$ cat config.mk
export PLATFORM = asap7
export DESIGN_NAME = seq_divider
export DESIGN_NICKNAME = d
export VERILOG_FILES = /design/src/rtl/div_pkg.sv /design/src/rtl/cla_subtractor.sv /design/src/rtl/seq_divider.sv
export SDC_FILE = /design/constraint.sdc
export NUM_CORES = 1
export LEC_CHECK = 0
export ABC_CLOCK_PERIOD_IN_PS = 380
export BUFFER_PORTS_ARGS = -buffer_cell BUFx2_ASAP7_75t_R
export CORE_AREA = 1.2 1.2 9.9 10.1
export CORNER = TC
export DETAILED_ROUTE_END_ITERATION = 10
export DIE_AREA = 0 0 11.1 11.3
export GPL_TIMING_DRIVEN = 0
export PLACE_DENSITY = 0.74
export SKIP_LAST_GASP = 1
export SLEW_MARGIN = 30
export SYNTH_ARGS = -nofsm -noshare
export SYNTH_HDL_FRONTEND = slang
export SYNTH_HIERARCHICAL = 1
export SYNTH_MINIMUM_KEEP_SIZE = 0
export SYNTH_SLANG_ARGS = --single-unit
$ cat constraint.sdc
# times in ps, capacitances in fF
create_clock -name clk -period 380 [get_ports clk]
set_clock_uncertainty 10 [all_clocks]
set_input_delay 95 -clock clk [delete_from_list [all_inputs] [get_ports clk]]
set_output_delay 95 -clock clk [all_outputs]
set_load 0.5 [all_outputs]
$ cat src/rtl/div_pkg.sv
// Shared types and constants for the sequential restoring divider.
package div_pkg;

  localparam int unsigned DIV_WIDTH = 8;

  // Replicated across the quotient width when the divisor is zero.
  localparam logic DBZ_QUOTIENT = 1'b1;

  typedef enum logic [1:0] {
    IDLE = 2'd0,
    CALC = 2'd1,
    DONE = 2'd2
  } div_state_e;

endpackage

$ cat src/rtl/cla_subtractor.sv
// Carry-lookahead subtractor: diff = a - b computed as a + ~b + 1.
module cla_subtractor #(
  parameter int unsigned WIDTH = 9
) (
  input  logic [WIDTH-1:0] a,
  input  logic [WIDTH-1:0] b,
  output logic [WIDTH-1:0] diff,
  output logic             borrow
);

  logic [WIDTH-1:0] w_bn;
  logic [WIDTH-1:0] w_g;
  logic [WIDTH-1:0] w_p;
  logic [WIDTH:0]   w_c;
  logic             w_prod;

  assign w_bn = ~b;
  assign w_g  = a & w_bn;
  assign w_p  = a ^ w_bn;

  // Each carry is a flat sum-of-products of generates/propagates; carry-in is 1.
  always_comb begin
    w_c    = '0;
    w_c[0] = 1'b1;
    w_prod = 1'b0;
    for (int i = 0; i < int'(WIDTH); i++) begin
      w_prod   = w_p[i];
      w_c[i+1] = w_g[i];
      for (int j = i - 1; j >= 0; j--) begin
        w_c[i+1] = w_c[i+1] | (w_prod & w_g[j]);
        w_prod   = w_prod & w_p[j];
      end
      w_c[i+1] = w_c[i+1] | w_prod;
    end
  end

  assign diff   = w_p ^ w_c[WIDTH-1:0];
  assign borrow = ~w_c[WIDTH];

endmodule

$ cat src/rtl/seq_divider.sv
// Iterative unsigned restoring divider, one quotient bit per cycle,
// with valid/ready handshakes on operands and result.
module seq_divider
  import div_pkg::*;
#(
  parameter int unsigned WIDTH = DIV_WIDTH
) (
  input  logic             clk,
  input  logic             rst_n,
  input  logic             in_valid,
  output logic             in_ready,
  input  logic [WIDTH-1:0] dividend,
  input  logic [WIDTH-1:0] divisor,
  output logic             out_valid,
  input  logic             out_ready,
  output logic [WIDTH-1:0] quotient,
  output logic [WIDTH-1:0] remainder,
  output logic             div_by_zero
);

  localparam int unsigned CNT_W = $clog2(WIDTH + 1);

  div_state_e       r_state, w_state_nxt;
  logic [WIDTH-1:0] r_q, w_q_nxt;
  logic [WIDTH-1:0] r_r, w_r_nxt;
  logic [WIDTH-1:0] r_d, w_d_nxt;
  logic [CNT_W-1:0] r_cnt, w_cnt_nxt;
  logic             r_dbz, w_dbz_nxt;
  logic             r_in_ready;
  logic             r_out_valid;
  logic [WIDTH:0]   w_rs;
  logic [WIDTH:0]   w_diff;
  logic             w_borrow;

  // Partial remainder keeps the shifted-out MSB so the borrow is unambiguous.
  assign w_rs = {r_r, r_q[WIDTH-1]};

  cla_subtractor #(
    .WIDTH (WIDTH + 1)
  ) u_trial_sub (
    .a      (w_rs),
    .b      ({1'b0, r_d}),
    .diff   (w_diff),
    .borrow (w_borrow)
  );

  always_comb begin
    w_state_nxt = r_state;
    w_q_nxt     = r_q;
    w_r_nxt     = r_r;
    w_d_nxt     = r_d;
    w_cnt_nxt   = r_cnt;
    w_dbz_nxt   = r_dbz;
    case (r_state)
      IDLE: begin
        if (in_valid) begin
          w_d_nxt   = divisor;
          w_cnt_nxt = CNT_W'(WIDTH);
          if (divisor == '0) begin
            w_q_nxt     = {WIDTH{DBZ_QUOTIENT}};
            w_r_nxt     = dividend;
            w_dbz_nxt   = 1'b1;
            w_state_nxt = DONE;
          end else begin
            w_q_nxt     = dividend;
            w_r_nxt     = '0;
            w_dbz_nxt   = 1'b0;
            w_state_nxt = CALC;
          end
        end
      end
      CALC: begin
        w_q_nxt   = {r_q[WIDTH-2:0], ~w_borrow};
        w_r_nxt   = WIDTH'(w_borrow ? w_rs : w_diff);
        w_cnt_nxt = r_cnt - CNT_W'(1);
        if (r_cnt == CNT_W'(1)) begin
          w_state_nxt = DONE;
        end
      end
      DONE: begin
        if (out_ready) begin
          w_state_nxt = IDLE;
        end
      end
      default: w_state_nxt = IDLE;
    endcase
  end

  always_ff @(posedge clk or negedge rst_n) begin
    if (!rst_n) begin
      r_state     <= IDLE;
      r_q         <= '0;
      r_r         <= '0;
      r_d         <= '0;
      r_cnt       <= '0;
      r_dbz       <= 1'b0;
      r_in_ready  <= 1'b1;
      r_out_valid <= 1'b0;
    end else begin
      r_state     <= w_state_nxt;
      r_q         <= w_q_nxt;
      r_r         <= w_r_nxt;
      r_d         <= w_d_nxt;
      r_cnt       <= w_cnt_nxt;
      r_dbz       <= w_dbz_nxt;
      r_in_ready  <= (w_state_nxt == IDLE);
      r_out_valid <= (w_state_nxt == DONE);
    end
  end

  assign in_ready    = r_in_ready;
  assign out_valid   = r_out_valid;
  assign quotient    = r_q;
  assign remainder   = r_r;
  assign div_by_zero = r_dbz;

endmodule

==> key figures <==
Die
  – DIE HEIGHT: 11.30 um
  – Std-Cell Rows: 32
  – Chip Width: 11.10 um
  – I/O pins: 39
  – Core Box Area: 74.65 um^2
  – Total die area: 125.4 um^2
  – Initial Util: 43.20%

Yosys
  – Synth warn: 33
  – Syn avg cell area: 0.1338 um^2
  – Post-Syn Area: 32.25 um^2
  – Mapped Cells: 241

Status
  – Violated checks: negative setup slack
  – Status: complete, but fails checks

Detailed routing
  – DRT Wirelength: 680 um
  – Routed length per placed instance: 1.692 um
  – 1st-pass router iterations: 2
  – Post-route ant nets: 0
  – # DRC: 0
  – 1st-iter DRT viols: 23
  – Vias per Instance: 6.214
  – Via count: 2,498

Timing
  – Final min period: 390.7 ps
  – Fmax: 2.559 GHz
  – Setup slack after layout: -10.72 ps
  – Final period utilization: 102.8%
  – Count of final setup violators: 1
  – Hold_ws: 47.81 ps
  – Final max-slew violation count: 0
  – Worst slew margin: 54.62%
  – Hold Violations, Final: 0
  – Worst Tran Pin Value: 145.2 ps
  – RSZ-0062 raised after global routing: yes

Place
  – Routability congestion estimate: 0.5350
  – Pre-CTS WS: -43.49 ps
  – Post-Place Cells: 374
  – Port Buffers: 38
  – DP HPWL: 502.7 um

Global route
  – Number of global-route vias before repair: 2,378
  – Total track usage: 6.634%
  – Largest net degree at the start of global routing: 33
  – First-pass GRT wire length: 1.071 mm
  – Gr ovfl total: 0

Cells and area
  – Nets: 359
  – Ant diodes: 0
  – Area Growth Syn to Fin: 27.35%
  – Proportion of layout cells with a drive suffix above 1: 43.20%
  – Fin cells: 402

Clock network
  – Total CTS buffers: 5
  – Clk sinks: 32
  – Cts hold-fix bufs: 0
  – CTS Buffer Depth: 2
  – CTS tree: done
  – Clk slew on worst S/H paths: 29 ps
  – H-tree levels: 2
  – Root Driver: BUFx2
  – Skew-Pair Late Insertion Delay: 50 ps

Job
  – Max-Cap Viols: 0

Power
  – Pwr Total: 1.001 mW
  – Pwr per Cell Area: 24,380 mW/mm^2
  – LEAKAGE: 28.27 nW
  – VDD IR max: 6.150 mV

Setup path
  – CP max FO: 2
  – Kind of critical path: reg2reg
  – Critical Path RT: 402 ps
  – Setup crit start kind: register
  – WP data arrival: 413 ps
  – Worst setup EP type: register

Hold path
  – Hold Crit Class: reg2reg
-- layout by cell type, fill, tap and decap left out, types with 7 or more instances in the layout --
| cell | instances |
|---|---|
| AND2x2 | 12 |
| AO21x1 | 20 |
| AOI22x1 | 12 |
| BUFx2 | 46 |
| BUFx3 | 22 |
| DFFASRHQNx1 | 32 |
| INVx1 | 36 |
| INVx2 | 10 |
| MAJx2 | 7 |
| NAND2x1 | 7 |
| NOR2x1 | 8 |
| OA211x2 | 10 |
| OA21x2 | 13 |
| OAI21x1 | 8 |
| TIEHIx1 | 32 |
-- layout make-up --
cell class,instances,area (um^2)
buffer,10,1.268
clock buffer,7,0.6415
multi-input combinational,150,16.84
fill,420,33.58
timing repair buffer,59,4.607
inverter,47,2.274
tap,64,1.866
sequential,32,12.13
tie,33,1.443
-- routing by layer --
metal,vias up,wire [um],track usage [%]
M3,163,331,13.51
M5,0,26,2.236
M4,26,74,2.184
M1,962,-,-
M7,-,0,0
M6,0,0,0
M2,1347,248,14.35
-- state kept, by name, indices dropped and copies added, names as in the netlist --
register	cells
in_ready	1
quotient	8
r_state	1
div_by_zero	1
remainder	8
r_cnt	4
out_valid	1
r_d	8
-- per-stage QoR --
| step | TNS, ps | cell area (um^2) | util (%) |
|---|---|---|---|
| 5_1_grt | -68.50 | 41.07 | 55.02 |
| 4_1_cts | -13.06 | 40.42 | 54.14 |
| 6_report | -10.72 | 41.07 | 55.02 |
| 2_1_floorplan | -54.42 | 33.74 | - |
| 3_5_place_dp | -191.3 | 38.37 | 51.41 |
| 3_3_place_gp | -192.7 | 38.37 | 51.41 |
-- worst paths after layout --
| check | startpoint | end | slack, ps | cells past startpoint |
|---|---|---|---|---|
| max | quotient[7] | remainder[7] | -11 | 13 |
| max in group asynchronous | rst_n | in_ready | 241 | 1 |
| min reg2reg | remainder[7] | remainder[7] | 48 | 1 |
| max reg2reg | quotient[7] | remainder[7] | -11 | 13 |
| min in group asynchronous | rst_n | r_cnt[1] | 52 | 1 |
| min | remainder[7] | remainder[7] | 48 | 1 |
-- where the power goes --
| group | switching [mW] | internal, mW | leakage, nW | total (mW) |
|---|---|---|---|---|
| Clock | 0.0318 | 0.0269 | 0.716 | 0.0587 |
| Combinational | 0.328 | 0.406 | 22.0 | 0.734 |
| Sequential | 0.0366 | 0.172 | 5.56 | 0.209 |
-- worst max-delay path: stages (launching register included) --
cell and delay, ps:
DFFASRHQNx1 71, INVx2 14, INVx1 10, AND2x2 22
FAx1 28, AND4x1 37, OR5x1 26, MAJx2 27
MAJx2 25, XNOR2x1 23, NOR2x1 14, AO221x1 32
AND3x1 20, AOI21x1 12
-- repair_timing --
item | in CTS | in global routing
gates resized for setup | 6 | 2
setup buffers | 15 | 4
pin swaps | 3 | 4
endpoints found under the setup margin | 8 | 6
gates cloned | 0 | 2
Note: power is estimated with default switching activity, not from simulation.
